--- src/rtl/unidade_controle_param_pkg.sv ---
// Shared definitions for the memory-game control unit: state codes and timer sizing.
package unidade_controle_pkg;

    typedef enum logic [4:0] {
        ST_INICIAL         = 5'h00,
        ST_PREPARA         = 5'h01,
        ST_INICIO_RODADA   = 5'h02,
        ST_MOSTRA          = 5'h03,
        ST_APAGA           = 5'h04,
        ST_INICIO_JOGADA   = 5'h05,
        ST_ESPERA_JOGADA   = 5'h06,
        ST_REGISTRA        = 5'h07,
        ST_COMPARA         = 5'h08,
        ST_FEEDBACK        = 5'h09,
        ST_ESPERA_GRAVACAO = 5'h0A,
        ST_GRAVA           = 5'h0B,
        ST_MOSTRA_GRAVACAO = 5'h0C,
        ST_PERDE_VIDA      = 5'h0D,
        ST_GANHOU          = 5'h0E,
        ST_PERDEU          = 5'h0F,
        ST_TIMEOUT         = 5'h10
    } estado_t;

    // Bits needed to hold (longest interval - 1); never narrower than one bit.
    function automatic int timer_w(input int a, input int b, input int c);
        int m;
        m = a;
        if (b > m) m = b;
        if (c > m) m = c;
        if (m < 2) return 1;
        return $clog2(m);
    endfunction

endpackage

--- src/rtl/unidade_controle_param_contador_limite.sv ---
// Up-counter with synchronous clear/enable and an equality flag against a moving limit.
module contador_limite #(
    parameter int W = 8
) (
    input  logic         clock,
    input  logic         reset_n,
    input  logic         i_zera,
    input  logic         i_conta,
    input  logic [W-1:0] i_limite,
    output logic         o_fim
);

    logic [W-1:0] r_valor;

    always_ff @(posedge clock or negedge reset_n) begin
        if (!reset_n) begin
            r_valor <= '0;
        end else if (i_zera) begin
            r_valor <= '0;
        end else if (i_conta) begin
            r_valor <= r_valor + W'(1);
        end
    end

    assign o_fim = (r_valor == i_limite);

endmodule

--- src/rtl/unidade_controle_param.sv ---
// Memory-game control unit: sequencing FSM plus address, round, lives and timer counters.
//
// state              | meaning
// inicial (00)       | idle, wait for iniciar
// prepara (01)       | latch round limit and speed, reset counters
// inicio_rodada (02) | dark gap before showing the sequence
// mostra (03)        | memory element lit
// apaga (04)         | dark gap between shown elements
// inicio_jogada (05) | rewind address for the player
// espera_jogada (06) | waiting for a move, timed
// registra (07)      | load move register
// compara (08)       | latch compare result
// feedback (09)      | player move lit, then branch
// espera_grav. (0A)  | waiting for an appended element, timed
// grava (0B)         | write appended element
// mostra_grav. (0C)  | appended element lit
// perde_vida (0D)    | spend a life
// ganhou/perdeu/timeout (0E/0F/10) | terminal, wait for iniciar
module unidade_controle_param
    import unidade_controle_pkg::*;
#(
    parameter int ADDR_W      = 4,
    parameter int SHOW_CYC    = 500,
    parameter int GAP_CYC     = 250,
    parameter int TIMEOUT_CYC = 5000,
    parameter int LIVES       = 3,
    parameter int LIVES_W     = 2
) (
    input  logic              clock,
    input  logic              reset_n,
    input  logic              iniciar,
    input  logic              jogada_feita,
    input  logic              jogada_correta,
    input  logic              modo_grava,
    input  logic              nivel_tempo,
    input  logic [ADDR_W-1:0] limite_rodadas,
    output logic [ADDR_W-1:0] endereco,
    output logic [ADDR_W-1:0] rodada,
    output logic              registraR,
    output logic              gravaM,
    output logic              ativa_leds_mem,
    output logic              ativa_leds_jog,
    output logic              vez_jogador,
    output logic              nova_jogada,
    output logic              ganhou,
    output logic              perdeu,
    output logic              pronto,
    output logic              timeout,
    output logic [LIVES_W-1:0] vidas,
    output logic [4:0]        db_estado
);

    localparam int TW = timer_w(SHOW_CYC, GAP_CYC, TIMEOUT_CYC);
    localparam logic [TW-1:0] L_SHOW    = TW'(SHOW_CYC - 1);
    localparam logic [TW-1:0] L_GAP     = TW'(GAP_CYC - 1);
    localparam logic [TW-1:0] L_TO_FULL = TW'(TIMEOUT_CYC - 1);
    localparam logic [TW-1:0] L_TO_HALF = TW'(TIMEOUT_CYC / 2 - 1);
    localparam logic [ADDR_W-1:0]  UM_A = ADDR_W'(1);
    localparam logic [LIVES_W-1:0] UM_V = LIVES_W'(1);

    estado_t r_estado;
    estado_t w_prox;

    logic [ADDR_W-1:0]  r_endereco;
    logic [ADDR_W-1:0]  r_rodada;
    logic [ADDR_W-1:0]  r_limite;
    logic [LIVES_W-1:0] r_vidas;
    logic               r_nivel;
    logic               r_ok;
    logic               r_ultimo;
    logic               r_timeout_pend;

    logic          w_fim;
    logic          w_conta;
    logic          w_zera;
    logic [TW-1:0] w_lim;

    // Per-state interval; the timer restarts on every state change.
    always_comb begin
        w_lim   = '0;
        w_conta = 1'b0;
        case (r_estado)
            ST_MOSTRA, ST_FEEDBACK, ST_MOSTRA_GRAVACAO: begin
                w_lim   = L_SHOW;
                w_conta = 1'b1;
            end
            ST_INICIO_RODADA, ST_APAGA: begin
                w_lim   = L_GAP;
                w_conta = 1'b1;
            end
            ST_ESPERA_JOGADA, ST_ESPERA_GRAVACAO: begin
                w_lim   = r_nivel ? L_TO_HALF : L_TO_FULL;
                w_conta = 1'b1;
            end
            default: begin
                w_lim   = '0;
                w_conta = 1'b0;
            end
        endcase
    end

    assign w_zera = (w_prox != r_estado);

    contador_limite #(.W(TW)) u_timer (
        .clock    (clock),
        .reset_n  (reset_n),
        .i_zera   (w_zera),
        .i_conta  (w_conta),
        .i_limite (w_lim),
        .o_fim    (w_fim)
    );

    always_ff @(posedge clock or negedge reset_n) begin
        if (!reset_n) begin
            r_estado <= ST_INICIAL;
        end else begin
            r_estado <= w_prox;
        end
    end

    always_comb begin
        w_prox = r_estado;
        case (r_estado)
            ST_INICIAL:       if (iniciar) w_prox = ST_PREPARA;
            ST_PREPARA:       w_prox = ST_INICIO_RODADA;
            ST_INICIO_RODADA: if (w_fim) w_prox = ST_MOSTRA;
            ST_MOSTRA: begin
                if (w_fim) w_prox = (r_endereco == r_rodada) ? ST_INICIO_JOGADA : ST_APAGA;
            end
            ST_APAGA:         if (w_fim) w_prox = ST_MOSTRA;
            ST_INICIO_JOGADA: w_prox = ST_ESPERA_JOGADA;
            ST_ESPERA_JOGADA: begin
                if (w_fim)             w_prox = ST_PERDE_VIDA;
                else if (jogada_feita) w_prox = ST_REGISTRA;
            end
            ST_REGISTRA:      w_prox = ST_COMPARA;
            ST_COMPARA:       w_prox = ST_FEEDBACK;
            ST_FEEDBACK: begin
                if (w_fim) begin
                    if (!r_ok)                     w_prox = ST_PERDE_VIDA;
                    else if (!r_ultimo)            w_prox = ST_ESPERA_JOGADA;
                    else if (r_rodada == r_limite) w_prox = ST_GANHOU;
                    else if (modo_grava)           w_prox = ST_ESPERA_GRAVACAO;
                    else                           w_prox = ST_INICIO_RODADA;
                end
            end
            ST_ESPERA_GRAVACAO: begin
                if (w_fim)             w_prox = ST_PERDE_VIDA;
                else if (jogada_feita) w_prox = ST_GRAVA;
            end
            ST_GRAVA:           w_prox = ST_MOSTRA_GRAVACAO;
            ST_MOSTRA_GRAVACAO: if (w_fim) w_prox = ST_INICIO_JOGADA;
            ST_PERDE_VIDA: begin
                if (r_vidas == UM_V) w_prox = r_timeout_pend ? ST_TIMEOUT : ST_PERDEU;
                else                 w_prox = ST_INICIO_RODADA;
            end
            ST_GANHOU, ST_PERDEU, ST_TIMEOUT: if (iniciar) w_prox = ST_PREPARA;
            default:          w_prox = ST_INICIAL;
        endcase
    end

    always_ff @(posedge clock or negedge reset_n) begin
        if (!reset_n) begin
            r_endereco     <= '0;
            r_rodada       <= '0;
            r_limite       <= '0;
            r_vidas        <= LIVES_W'(LIVES);
            r_nivel        <= 1'b0;
            r_ok           <= 1'b0;
            r_ultimo       <= 1'b0;
            r_timeout_pend <= 1'b0;
        end else begin
            case (r_estado)
                ST_PREPARA: begin
                    r_limite       <= limite_rodadas;
                    r_nivel        <= nivel_tempo;
                    r_rodada       <= '0;
                    r_endereco     <= '0;
                    r_vidas        <= LIVES_W'(LIVES);
                    r_timeout_pend <= 1'b0;
                end
                ST_INICIO_RODADA, ST_INICIO_JOGADA: r_endereco <= '0;
                ST_APAGA: if (w_fim) r_endereco <= r_endereco + UM_A;
                ST_COMPARA: begin
                    r_ok     <= jogada_correta;
                    r_ultimo <= (r_endereco == r_rodada);
                end
                ST_FEEDBACK: begin
                    if (w_fim && r_ok) begin
                        if (!r_ultimo)                 r_endereco <= r_endereco + UM_A;
                        else if (r_rodada == r_limite) r_rodada   <= r_rodada;
                        else if (modo_grava)           r_endereco <= r_rodada + UM_A;
                        else                           r_rodada   <= r_rodada + UM_A;
                    end
                end
                ST_ESPERA_JOGADA, ST_ESPERA_GRAVACAO: if (w_fim) r_timeout_pend <= 1'b1;
                ST_GRAVA: r_rodada <= r_rodada + UM_A;
                ST_PERDE_VIDA: begin
                    r_vidas <= r_vidas - UM_V;
                    if (r_vidas != UM_V) r_timeout_pend <= 1'b0;
                end
                default: r_ok <= r_ok;
            endcase
        end
    end

    always_comb begin
        registraR      = 1'b0;
        gravaM         = 1'b0;
        ativa_leds_mem = 1'b0;
        ativa_leds_jog = 1'b0;
        vez_jogador    = 1'b0;
        nova_jogada    = 1'b0;
        ganhou         = 1'b0;
        perdeu         = 1'b0;
        pronto         = 1'b0;
        timeout        = 1'b0;
        case (r_estado)
            ST_MOSTRA, ST_MOSTRA_GRAVACAO: ativa_leds_mem = 1'b1;
            ST_FEEDBACK:        ativa_leds_jog = 1'b1;
            ST_ESPERA_JOGADA:   vez_jogador    = 1'b1;
            ST_ESPERA_GRAVACAO: nova_jogada    = 1'b1;
            ST_REGISTRA:        registraR      = 1'b1;
            ST_GRAVA: begin
                registraR = 1'b1;
                gravaM    = 1'b1;
            end
            ST_GANHOU: begin
                ganhou = 1'b1;
                pronto = 1'b1;
            end
            ST_PERDEU: begin
                perdeu = 1'b1;
                pronto = 1'b1;
            end
            ST_TIMEOUT: begin
                perdeu  = 1'b1;
                timeout = 1'b1;
                pronto  = 1'b1;
            end
            default: registraR = 1'b0;
        endcase
    end

    assign endereco  = r_endereco;
    assign rodada    = r_rodada;
    assign vidas     = r_vidas;
    assign db_estado = r_estado;

endmodule

--- config.mk ---
export PLATFORM = ihp-sg13g2
export DESIGN_NAME = unidade_controle_param
export DESIGN_NICKNAME = d
export VERILOG_FILES = /design/src/rtl/unidade_controle_param_pkg.sv /design/src/rtl/unidade_controle_param_contador_limite.sv /design/src/rtl/unidade_controle_param.sv
export SDC_FILE = /design/constraint.sdc
export NUM_CORES = 1
export LEC_CHECK = 0
export BUFFER_PORTS_ARGS = -buffer_cell sg13g2_buf_2
export CAP_MARGIN = 25
export CORE_ASPECT_RATIO = 2
export CORE_MARGIN = 20
export CORE_UTILIZATION = 33
export CTS_CLUSTER_DIAMETER = 80
export DETAILED_ROUTE_END_ITERATION = 10
export PLACE_DENSITY_LB_ADDON = 0.15
export SYNTH_ARGS = -nofsm -noshare
export SYNTH_HDL_FRONTEND = slang
export SYNTH_HIERARCHICAL = 1
export SYNTH_SLANG_ARGS = --single-unit
--- constraint.sdc ---
create_clock -name clock -period 3.7 [get_ports clock]
set_clock_uncertainty 0.2 [all_clocks]
set_input_delay 0 -clock clock [delete_from_list [all_inputs] [get_ports clock]]
set_output_delay 0 -clock clock [all_outputs]
set_load 0.03 [all_outputs]
--- ihp-sg13g2_excerpts/config.mk ---
# Some lines of ihp-sg13g2/config.mk
# The design's config.mk overrides what is set with ?=.
export DONT_USE_CELLS += \
sg13g2_lgcp_1 \
sg13g2_sighold \
sg13g2_slgcp_1 \
sg13g2_dfrbp_2
export MIN_ROUTING_LAYER    ?= Metal2
export MAX_ROUTING_LAYER    ?= Metal5
--- ihp-sg13g2_excerpts/tech.lef ---
# Some lines of ihp-sg13g2/lef/sg13g2_tech.lef
LAYER Metal2
  TYPE ROUTING ;
  DIRECTION VERTICAL ;
  PITCH 0.48 ;
  WIDTH 0.20 ;
END Metal2
LAYER Metal3
  TYPE ROUTING ;
  DIRECTION HORIZONTAL ;
  PITCH 0.42 ;
  WIDTH 0.20 ;
END Metal3
LAYER Metal4
  TYPE ROUTING ;
  DIRECTION VERTICAL ;
  PITCH 0.48 ;
  WIDTH 0.20 ;
END Metal4
LAYER Metal5
  TYPE ROUTING ;
  DIRECTION HORIZONTAL ;
  PITCH 0.42 ;
  WIDTH 0.20 ;
END Metal5
# Some lines of ihp-sg13g2/lef/sg13g2_stdcell.lef
SITE CoreSite
  CLASS CORE ;
  SIZE 0.48 BY 3.78 ;
END CoreSite
--- ihp-sg13g2_excerpts/setRC.tcl ---
# Some lines of ihp-sg13g2/setRC.tcl
# kohm/um and pF/um, for estimates until the routed wires are extracted.
set_layer_rc -layer Metal2 -resistance 2.53519E-03 -capacitance 1.69121E-04
set_layer_rc -layer Metal3 -resistance 1.54329E-03 -capacitance 1.82832E-04
set_layer_rc -layer Metal4 -resistance 6.31424E-04 -capacitance 1.66454E-04
set_layer_rc -layer Metal5 -resistance 6.84051E-04 -capacitance 8.57431E-05
set_wire_rc -signal -resistance 2.07259E-03 -capacitance 1.73072E-04
set_wire_rc -clock -resistance 2.48603E-03 -capacitance 1.44812E-04
--- ihp-sg13g2_excerpts/cells.lib ---
/* Excerpt of the cell library that the flow read, with its values unchanged. Cells: for some kinds
   of gate, the type with the most instances after synthesis. Some cells of the worst setup path
   after layout are included. Some of that path's arcs have their delay table, with only the index
   points near the path's slews and loads. Of an arc's conditions, only those that set its delay on
   the path are kept. Further tables are examples, with their first few index points only.
   Everything else is left out. */
/* ihp-sg13g2/lib/sg13g2_stdcell_typ_1p20V_25C.lib */
library (sg13g2_stdcell_typ_1p20V_25C) {
  delay_model : table_lookup;
  capacitive_load_unit (1,pf);
  leakage_power_unit : "1pW";
  time_unit : "1ns";
  voltage_unit : "1V";
  input_threshold_pct_fall : 50;
  input_threshold_pct_rise : 50;
  nom_temperature : 25;
  nom_voltage : 1.2;
  output_threshold_pct_fall : 50;
  output_threshold_pct_rise : 50;
  slew_lower_threshold_pct_fall : 20;
  slew_lower_threshold_pct_rise : 20;
  slew_upper_threshold_pct_fall : 80;
  slew_upper_threshold_pct_rise : 80;
  operating_conditions (sg13g2_stdcell_typ_1p20V_25C) {
    process : 1;
    temperature : 25;
    voltage : 1.2;
  }
  power_lut_template (POWER_7x7ds1) {
    variable_1 : input_transition_time;
    variable_2 : total_output_net_capacitance;
  }
  lu_table_template (TIMING_DELAY_7x7ds1) {
    variable_1 : input_net_transition;
    variable_2 : total_output_net_capacitance;
  }
  power_lut_template (passive_POWER_7x1ds1) {
    variable_1 : input_transition_time;
  }
  cell (sg13g2_a21oi_1) {
    area : 9.072;
    pin (Y) {
      direction : "output";
      function : "!((A1*A2)+B1)";
      max_capacitance : 0.3;
      timing () {
        related_pin : "A2";
        timing_sense : negative_unate;
        timing_type : combinational;
        cell_fall (TIMING_DELAY_7x7ds1) {
          index_1 ("0.0186, 0.0966");
          index_2 ("0.001, 0.0234, 0.039, 0.0648");
          values ( \
            "0.0437264, 0.138243, 0.202253, 0.307777", \
            "0.0725252, 0.175583, 0.240124, 0.345771" \
          );
        }
      }
    }
    pin (A1) {
      direction : "input";
      capacitance : 0.00301392;
      rise_capacitance : 0.00298592;
      fall_capacitance : 0.00304192;
    }
    pin (A2) {
      direction : "input";
      capacitance : 0.00304949;
      rise_capacitance : 0.00309582;
      fall_capacitance : 0.00300316;
    }
    pin (B1) {
      direction : "input";
      capacitance : 0.00287829;
      rise_capacitance : 0.0029488;
      fall_capacitance : 0.00280779;
    }
  }
  cell (sg13g2_buf_1) {
    area : 7.2576;
    pin (X) {
      direction : "output";
      function : "A";
      max_capacitance : 0.3;
      timing () {
        related_pin : "A";
        timing_sense : positive_unate;
        timing_type : combinational;
        cell_rise (TIMING_DELAY_7x7ds1) {
          index_1 ("0.0186, 0.0966, 0.174");
          index_2 ("0.001, 0.0234, 0.039, 0.0648");
          values ( \
            "0.0497009, 0.115315, 0.158891, 0.230819", \
            "0.0829743, 0.149228, 0.192875, 0.26469", \
            "0.103788, 0.170779, 0.214343, 0.286279" \
          );
        }
      }
    }
    pin (A) {
      direction : "input";
      capacitance : 0.00226339;
      rise_capacitance : 0.00229273;
      fall_capacitance : 0.00223405;
    }
  }
  cell (sg13g2_dfrbpq_1) {
    area : 48.9888;
    cell_leakage_power : 510.516;
    pin (Q) {
      direction : "output";
      function : "IQ";
      max_capacitance : 0.3;
      timing () {
        related_pin : "CLK";
        timing_sense : non_unate;
        timing_type : rising_edge;
        cell_rise (TIMING_DELAY_7x7ds1) {
          index_1 ("0.0186, 0.0966, 0.174");
          index_2 ("0.0234, 0.039");
          values ( \
            "0.221556, 0.264872", \
            "0.259702, 0.303134", \
            "0.28525, 0.328671" \
          );
        }
      }
    }
    pin (CLK) {
      direction : "input";
      capacitance : 0.00276968;
      rise_capacitance : 0.00296935;
      fall_capacitance : 0.00253673;
      internal_power () {
        rise_power (passive_POWER_7x1ds1) {
          index_1 ("0.0186, 0.0966, 0.174");
          values ( \
            "0.0110468, 0.0106605, 0.0106869" \
          );
        }
      }
    }
    pin (D) {
      direction : "input";
      capacitance : 0.00141962;
      rise_capacitance : 0.00140953;
      fall_capacitance : 0.00142972;
    }
    pin (RESET_B) {
      direction : "input";
      capacitance : 0.00508666;
      rise_capacitance : 0.00509659;
      fall_capacitance : 0.00507838;
    }
    ff (IQ,IQN) {
      clear : "RESET_B'";
      clocked_on : "CLK";
      next_state : "D";
    }
  }
  cell (sg13g2_mux2_1) {
    area : 18.144;
    pin (X) {
      direction : "output";
      function : "(!S*A0)+(S*A1)";
      max_capacitance : 0.3;
      timing () {
        related_pin : "A0";
        timing_sense : positive_unate;
        timing_type : combinational;
        cell_fall (TIMING_DELAY_7x7ds1) {
          index_1 ("0.0186, 0.0966, 0.174");
          index_2 ("0.001, 0.0234");
          values ( \
            "0.0971854, 0.171616", \
            "0.128783, 0.204304", \
            "0.152721, 0.23051" \
          );
        }
      }
    }
    pin (A0) {
      direction : "input";
      capacitance : 0.00278055;
      rise_capacitance : 0.00282301;
      fall_capacitance : 0.00273808;
    }
    pin (A1) {
      direction : "input";
      capacitance : 0.00288461;
      rise_capacitance : 0.0029269;
      fall_capacitance : 0.00284232;
    }
    pin (S) {
      direction : "input";
      capacitance : 0.00505031;
      rise_capacitance : 0.00509659;
      fall_capacitance : 0.00500403;
    }
  }
  cell (sg13g2_nand2_1) {
    area : 7.2576;
    cell_leakage_power : 81.2456;
    pin (Y) {
      direction : "output";
      function : "!(A*B)";
      max_capacitance : 0.3;
    }
    pin (A) {
      direction : "input";
      capacitance : 0.00288593;
      rise_capacitance : 0.00292764;
      fall_capacitance : 0.00284422;
    }
    pin (B) {
      direction : "input";
      capacitance : 0.00297812;
      rise_capacitance : 0.00309603;
      fall_capacitance : 0.0028602;
    }
  }
  cell (sg13g2_nand2b_2) {
    area : 14.5152;
    pin (Y) {
      direction : "output";
      function : "!(!A_N*B)";
      max_capacitance : 0.6;
      timing () {
        related_pin : "A_N";
        timing_sense : positive_unate;
        timing_type : combinational;
        cell_rise (TIMING_DELAY_7x7ds1) {
          index_1 ("0.0186, 0.0966");
          index_2 ("0.001, 0.0468");
          values ( \
            "0.0679004, 0.13623", \
            "0.107314, 0.176272" \
          );
        }
      }
    }
    pin (A_N) {
      direction : "input";
      capacitance : 0.00219968;
      rise_capacitance : 0.00223209;
      fall_capacitance : 0.00216728;
    }
    pin (B) {
      direction : "input";
      capacitance : 0.00561566;
      rise_capacitance : 0.00570838;
      fall_capacitance : 0.00552294;
    }
  }
  cell (sg13g2_nor2_1) {
    area : 7.2576;
    cell_leakage_power : 82.9235;
    pin (Y) {
      direction : "output";
      function : "!(A+B)";
      max_capacitance : 0.3;
      timing () {
        related_pin : "A";
        timing_sense : negative_unate;
        timing_type : combinational;
        cell_fall (TIMING_DELAY_7x7ds1) {
          index_1 ("0.0966, 0.174");
          index_2 ("0.001, 0.0234");
          values ( \
            "0.0514367, 0.123247", \
            "0.0665129, 0.158645" \
          );
        }
      }
    }
    pin (A) {
      direction : "input";
      capacitance : 0.00304068;
      rise_capacitance : 0.00301218;
      fall_capacitance : 0.00306918;
    }
    pin (B) {
      direction : "input";
      capacitance : 0.00291906;
      rise_capacitance : 0.00299277;
      fall_capacitance : 0.00284534;
    }
  }
  cell (sg13g2_o21ai_1) {
    area : 9.072;
    cell_leakage_power : 126.64;
    pin (Y) {
      direction : "output";
      function : "!((A1+A2)*B1)";
      max_capacitance : 0.3;
    }
    pin (A1) {
      direction : "input";
      capacitance : 0.00337155;
      rise_capacitance : 0.00346418;
      fall_capacitance : 0.00327892;
    }
    pin (A2) {
      direction : "input";
      capacitance : 0.0033406;
      rise_capacitance : 0.00352754;
      fall_capacitance : 0.00315366;
    }
    pin (B1) {
      direction : "input";
      capacitance : 0.00320963;
      rise_capacitance : 0.00329962;
      fall_capacitance : 0.00311964;
    }
  }
  cell (sg13g2_xnor2_1) {
    area : 14.5152;
    cell_leakage_power : 194.767;
    pin (Y) {
      direction : "output";
      function : "!(A^B)";
      max_capacitance : 0.3;
      internal_power () {
        related_pin : "B";
        rise_power (POWER_7x7ds1) {
          index_1 ("0.0186, 0.0966");
          index_2 ("0.001, 0.0234");
          values ( \
            "0.00795466, 0.0079216", \
            "0.00761747, 0.00777512" \
          );
        }
      }
    }
    pin (A) {
      direction : "input";
      capacitance : 0.00562179;
      rise_capacitance : 0.00565498;
      fall_capacitance : 0.0055886;
    }
    pin (B) {
      direction : "input";
      capacitance : 0.00508831;
      rise_capacitance : 0.00510961;
      fall_capacitance : 0.00506701;
    }
  }
  cell (sg13g2_xor2_1) {
    area : 14.5152;
    pin (X) {
      direction : "output";
      function : "(A^B)";
      max_capacitance : 0.3;
      timing () {
        related_pin : "B";
        timing_sense : positive_unate;
        timing_type : combinational;
        when : "!A";
        cell_fall (TIMING_DELAY_7x7ds1) {
          index_1 ("0.0186, 0.0966");
          index_2 ("0.001, 0.0234");
          values ( \
            "0.0809645, 0.141876", \
            "0.112178, 0.174534" \
          );
        }
      }
    }
    pin (A) {
      direction : "input";
      capacitance : 0.00574527;
      rise_capacitance : 0.00581365;
      fall_capacitance : 0.00567688;
    }
    pin (B) {
      direction : "input";
      capacitance : 0.00513561;
      rise_capacitance : 0.00521677;
      fall_capacitance : 0.00505445;
    }
  }
}
# The excerpt's cells in the synthesized netlist
# synth_cell_usage
cell,n,area_um2
dfrbpq_1,36,1763.6
nor2_1,35,254.0
nand2_1,29,210.5
xnor2_1,23,333.8
xor2_1,18,261.3
o21ai_1,17,154.2
a21oi_1,11,99.8
mux2_1,9,163.3
buf_1,3,21.8
nand2b_2,1,14.5
types not in the excerpt (23),143,1514.8
all cells,325,4791.6

# Cell delays on the worst setup path of the routed design
# Extracted parasitics: loads include the wires, and delays are computed at the effective capacitance, not at the whole load.
# layout_launch
path_kind,reg2reg
launch_clock_arrival_ns,0.1794
# layout_arcs
cell,arc,edge_in_out,wire_delay_in_ns,input_slew_ns,fanout,load_cap_pF,arc_delay_ns,out_arrival_ns
dfrbpq_1,CLK -> Q,rise -> rise,0.0000,0.0315,7,0.0320,0.2515,0.4309
buf_2,A -> X,rise -> rise,0.0003,0.1354,7,0.0266,0.1457,0.5769
nand2b_2,A_N -> Y,rise -> rise,0.0002,0.0663,7,0.0368,0.1454,0.7226
a21oi_1,A2 -> Y,rise -> fall,0.0007,0.0921,6,0.0267,0.1868,0.9101
nor3_1,B -> Y,fall -> rise,0.0004,0.1726,3,0.0120,0.2169,1.1274
nand2_1,B -> Y,rise -> fall,0.0001,0.1917,2,0.0106,0.1299,1.2574
xor2_1,B -> X,fall -> fall,0.0002,0.0892,1,0.0045,0.1189,1.3765
nor4_1,B -> Y,fall -> rise,0.0000,0.0588,1,0.0053,0.1750,1.5515
nand4_1,D -> Y,rise -> fall,0.0001,0.1490,1,0.0036,0.1422,1.6937
nor4_1,A -> Y,fall -> rise,0.0000,0.0888,1,0.0031,0.1641,1.8578
buf_1,A -> X,rise -> rise,0.0000,0.1175,8,0.0323,0.1798,2.0376
buf_1,A -> X,rise -> rise,0.0002,0.1374,5,0.0198,0.1498,2.1876
a21oi_1,A2 -> Y,rise -> fall,0.0001,0.0892,1,0.0079,0.1012,2.2889
mux2_1,A0 -> X,fall -> fall,0.0001,0.0824,1,0.0091,0.1501,2.4391
a221oi_1,A2 -> Y,fall -> rise,0.0001,0.0518,2,0.0093,0.2059,2.6451
a22oi_1,B1 -> Y,rise -> fall,0.0001,0.1786,1,0.0051,0.1036,2.7488
nand4_1,A -> Y,fall -> rise,0.0000,0.0754,1,0.0044,0.0572,2.8061
buf_4,A -> X,rise -> rise,0.0000,0.0457,6,0.0292,0.1080,2.9141
buf_1,A -> X,rise -> rise,0.0012,0.0452,7,0.0304,0.1462,3.0614
nor2_1,A -> Y,rise -> fall,0.0008,0.1298,1,0.0027,0.0640,3.1262
# layout_path_end
arrival_time_ns,3.1262
t_required_ns,3.5562
setup_slack_ns,0.4300

==> flow_metrics.env <==
export IMPL_worstPathRequired_ns=3.56
export IMPL_start_util_pct=33.91
export IMPL_start_kind="flip-flop"
export IMPL_avgSynthCellArea_um2=14.74
export IMPL_wl_metal2_um=7233
export IMPL_cts_resized=0
export IMPL_tap_cell_count=0
export IMPL_crit_type="flip-flop to flip-flop"
export IMPL_grt_pass1_wl_um=17960
export IMPL_gp_congestion=0.5034
export IMPL_worst_slew_pin_slew_ns=0.5012
export IMPL_drv_fanout=0
export IMPL_vias=2638
export IMPL_io_pins=36
export IMPL_vias_per_cell=6.595
export IMPL_n_antenna_cell=0
export IMPL_crit_fanout=8
export IMPL_dr_wl_metal4_um=1016
export IMPL_layout_worst_path_cycle_share_pct=88.38
export IMPL_synth_nets=336
export IMPL_grtUsageTotal_pct=6.447
export IMPL_synth_area_top_cells="dfrbpq_1, xnor2_1, xor2_1"
export IMPL_path_clk_slew_ns=0.03
export IMPL_max_slew_margin_rel_pct=80.01
export IMPL_nets=409
export IMPL_core_area_mm2=0.01413
export IMPL_r2r_cells=19
export IMPL_cts_buffer_depth=2
export IMPL_hold_viol_final=0
export IMPL_stdcell_area_mm2=0.005521
export IMPL_whs_path_depth=1
export IMPL_r2r_slack_ns=0.43
export IMPL_die_area_mm2=0.02635
export IMPL_rows=44
export IMPL_finalSetupViolations=0
export IMPL_clock_sinks=36
export IMPL_wl_metal3_um=3865
export IMPL_synth_main_ff_cell="dfrbpq_1"
export IMPL_grt_pass1_vias=2493
export IMPL_maxSlewViolCount=0
export IMPL_die_x_um=125.2
export IMPL_die_height_um=210.4
export IMPL_setup_tns_ns=0
export IMPL_yosys_warnings=4
export IMPL_dp_hpwl_um=9657
export IMPL_hp_class="flip-flop to flip-flop"
export IMPL_cp_end_kind="flip-flop"
export IMPL_min_period_ns=3.270
export IMPL_io_buffers=35
export IMPL_rsz0062_at_grt="false"
export IMPL_r2r_end="u_timer/r_valor[1]"
export IMPL_grt_max_degree=9
export IMPL_cts_max_level=3
export IMPL_post_dp_cell_area_mm2=0.005095
export IMPL_drv_cap=0
export IMPL_wl_um=12120
export IMPL_final_core_util_pct=39.07
export IMPL_cts_root_buf="buf_8"
export IMPL_fmax_mhz=305.8
export IMPL_yosysSeqAreaShare_pct=36.81
export IMPL_crit_arrival_ns=3.13
export IMPL_drt_iter0_drc=134
export IMPL_antenna_found_initial=0
export IMPL_min_delay_start="r_limite[2]"
export IMPL_yosys_area_top_type_share_pct=36.81
export IMPL_drive_gt1_share_pct=12.25
export IMPL_vdd_ir_drop_max_mv=2.356
export IMPL_hold_path_end="r_limite[2]"
export IMPL_netlist_area_mm2=0.004792
export IMPL_cts_buffers=9
export IMPL_clk_latency_ns=0.18
export IMPL_wl_per_cell_um=30.30
export IMPL_synth_seq_cells=36
export IMPL_syn_inst=325
export IMPL_area_growth_synth_to_final_pct=15.22
export IMPL_p_per_area_mw_per_mm2=358.3
export IMPL_synth_top_area_cell="dfrbpq_1"
export IMPL_postRouteAntennaNets=0
export IMPL_drt_first_pass_iters=4
export IMPL_outcome="finished, final reports clean"
export IMPL_r2r_start="db_estado[1]"
export IMPL_drc_errors=0
export IMPL_p_leak_nw=555.5
export IMPL_tritoncts="done"
export IMPL_grt_ovfl_total=0
export IMPL_ys_types=33
-- layout make-up --
type	count	area, um^2
multi-input combinational	257	2707
clock inverter	4	21.77
clock buffer	9	212.3
fill	935	8609
sequential	36	1764
tie	1	7.258
inverter	16	87.09
timing repair buffer	77	722.1
-- worst max-delay path, cell delays in order (launching register included) --
cell	delay (ns)
dfrbpq_1	0.25
buf_2	0.15
nand2b_2	0.15
a21oi_1	0.19
nor3_1	0.22
nand2_1	0.13
xor2_1	0.12
nor4_1	0.17
nand4_1	0.14
nor4_1	0.16
buf_1	0.18
buf_1	0.15
a21oi_1	0.10
mux2_1	0.15
a221oi_1	0.21
a22oi_1	0.10
nand4_1	0.06
buf_4	0.11
buf_1	0.15
nor2_1	0.06
-- per-stage QoR --
step / hold WS (ns) / setup slack (ns) / total power [mW] / cells
after global placement: -0.009725 / 0.3411 / 1.659 / 374
final: 0.1247 / 0.4300 / 1.978 / 400
after detailed placement: -0.01075 / 0.2580 / 1.651 / 374
after global routing: 0.1382 / 0.2025 / 2.097 / 400
after CTS: 0.1258 / 0.2379 / 1.958 / 397
after floorplan: -0.1180 / 0.3355 / 1.412 / 325
-- cell usage after synthesis (all sizes together), types with 2 or more instances --
master,number
buf,15
nand3,11
a21oi,11
xor2,18
inv,16
dfrbpq,36
or2,8
a221oi,4
nand3b,6
xnor2,23
nor4,10
nand2b,10
mux2,9
nor2,35
nand4,13
and2,5
nor3,18
and4,2
or3,4
o21ai,17
a22oi,7
a21o,10
nand2,29
nor2b,6
-- cells in the final DEF (no fill, tap or decap), types with 2 or more instances in the layout --
master and count:
xor2_1 18, buf_1 30, nand4_1 13, buf_2 36, nand3_1 11, or3_1 4
nand2_1 29, inv_1 20, and2_1 5, nand3b_1 6, nor3_1 17, dlygate4sd3_1 10
o21ai_1 17, a221oi_1 4, buf_8 9, a21oi_1 11, mux2_1 9, xnor2_1 23
a21o_1 10, nor2b_1 6, a22oi_1 7, or2_1 8, nor2_1 35, dfrbpq_1 36
nor4_1 9, and4_1 2, nand2b_1 9
-- report_power, final --
group          internal, mW  switching (mW)  total (mW)
combinational         0.384           0.553       0.937
clock                 0.181           0.113       0.295
sequential            0.665          0.0819       0.746
total                  1.23           0.748        1.98
-- flip-flops by register name, summed over array words and instances (netlist names) --
name,count
r_nivel,1
vidas,2
r_ok,1
r_timeout_pend,1
r_limite,4
r_ultimo,1
endereco,4
db_estado,5
u_timer/r_valor,13
rodada,4
-- logic make-up (layout without fill, tap and decap cells) --
| logic type | after synthesis | after routing | share of synthesized area, % |
|---|---|---|---|
| AOI/OAI and AO/OA | 49 | 49 | 10.75 |
| xor gates and xnor gates | 41 | 41 | 12.42 |
| buffers and inverters | 31 | 106 | 6.551 |
| DFF | 36 | 36 | 36.81 |
| muxes | 9 | 9 | 3.408 |
| other | 1 | 1 | 0.1515 |
| and+or+nand+nor | 158 | 158 | 29.91 |
-- what timing repair did --
action	4_1_cts	5_1_grt
endpoints found under the setup margin	0	7
endpoints found under the hold margin	15	0
hold buffers	10	0
setup buffers	0	3
-- worst max path at each step --
stage / cells past startpoint / slack, ns / startpoint / to
floorplan: 19 / 0.34 / db_estado[2] / u_timer/r_valor[0]
global placement: 20 / 0.34 / db_estado[1] / u_timer/r_valor[2]
detailed placement: 19 / 0.26 / db_estado[1] / u_timer/r_valor[1]
CTS: 19 / 0.24 / db_estado[1] / u_timer/r_valor[1]
global route: 20 / 0.20 / db_estado[1] / u_timer/r_valor[8]
finish: 19 / 0.43 / db_estado[1] / u_timer/r_valor[1]
-- per-layer routing --
layer   vias to the layer above  GRT usage (%)  share of wire (%)
Metal5                        -              0              0.033
Metal4                        2          1.022                8.4
Metal3                      113          6.875                 32
Metal2                     1225          19.60                 60
Metal1                     1298              -                  -
Power figures use the tool's default switching activity.
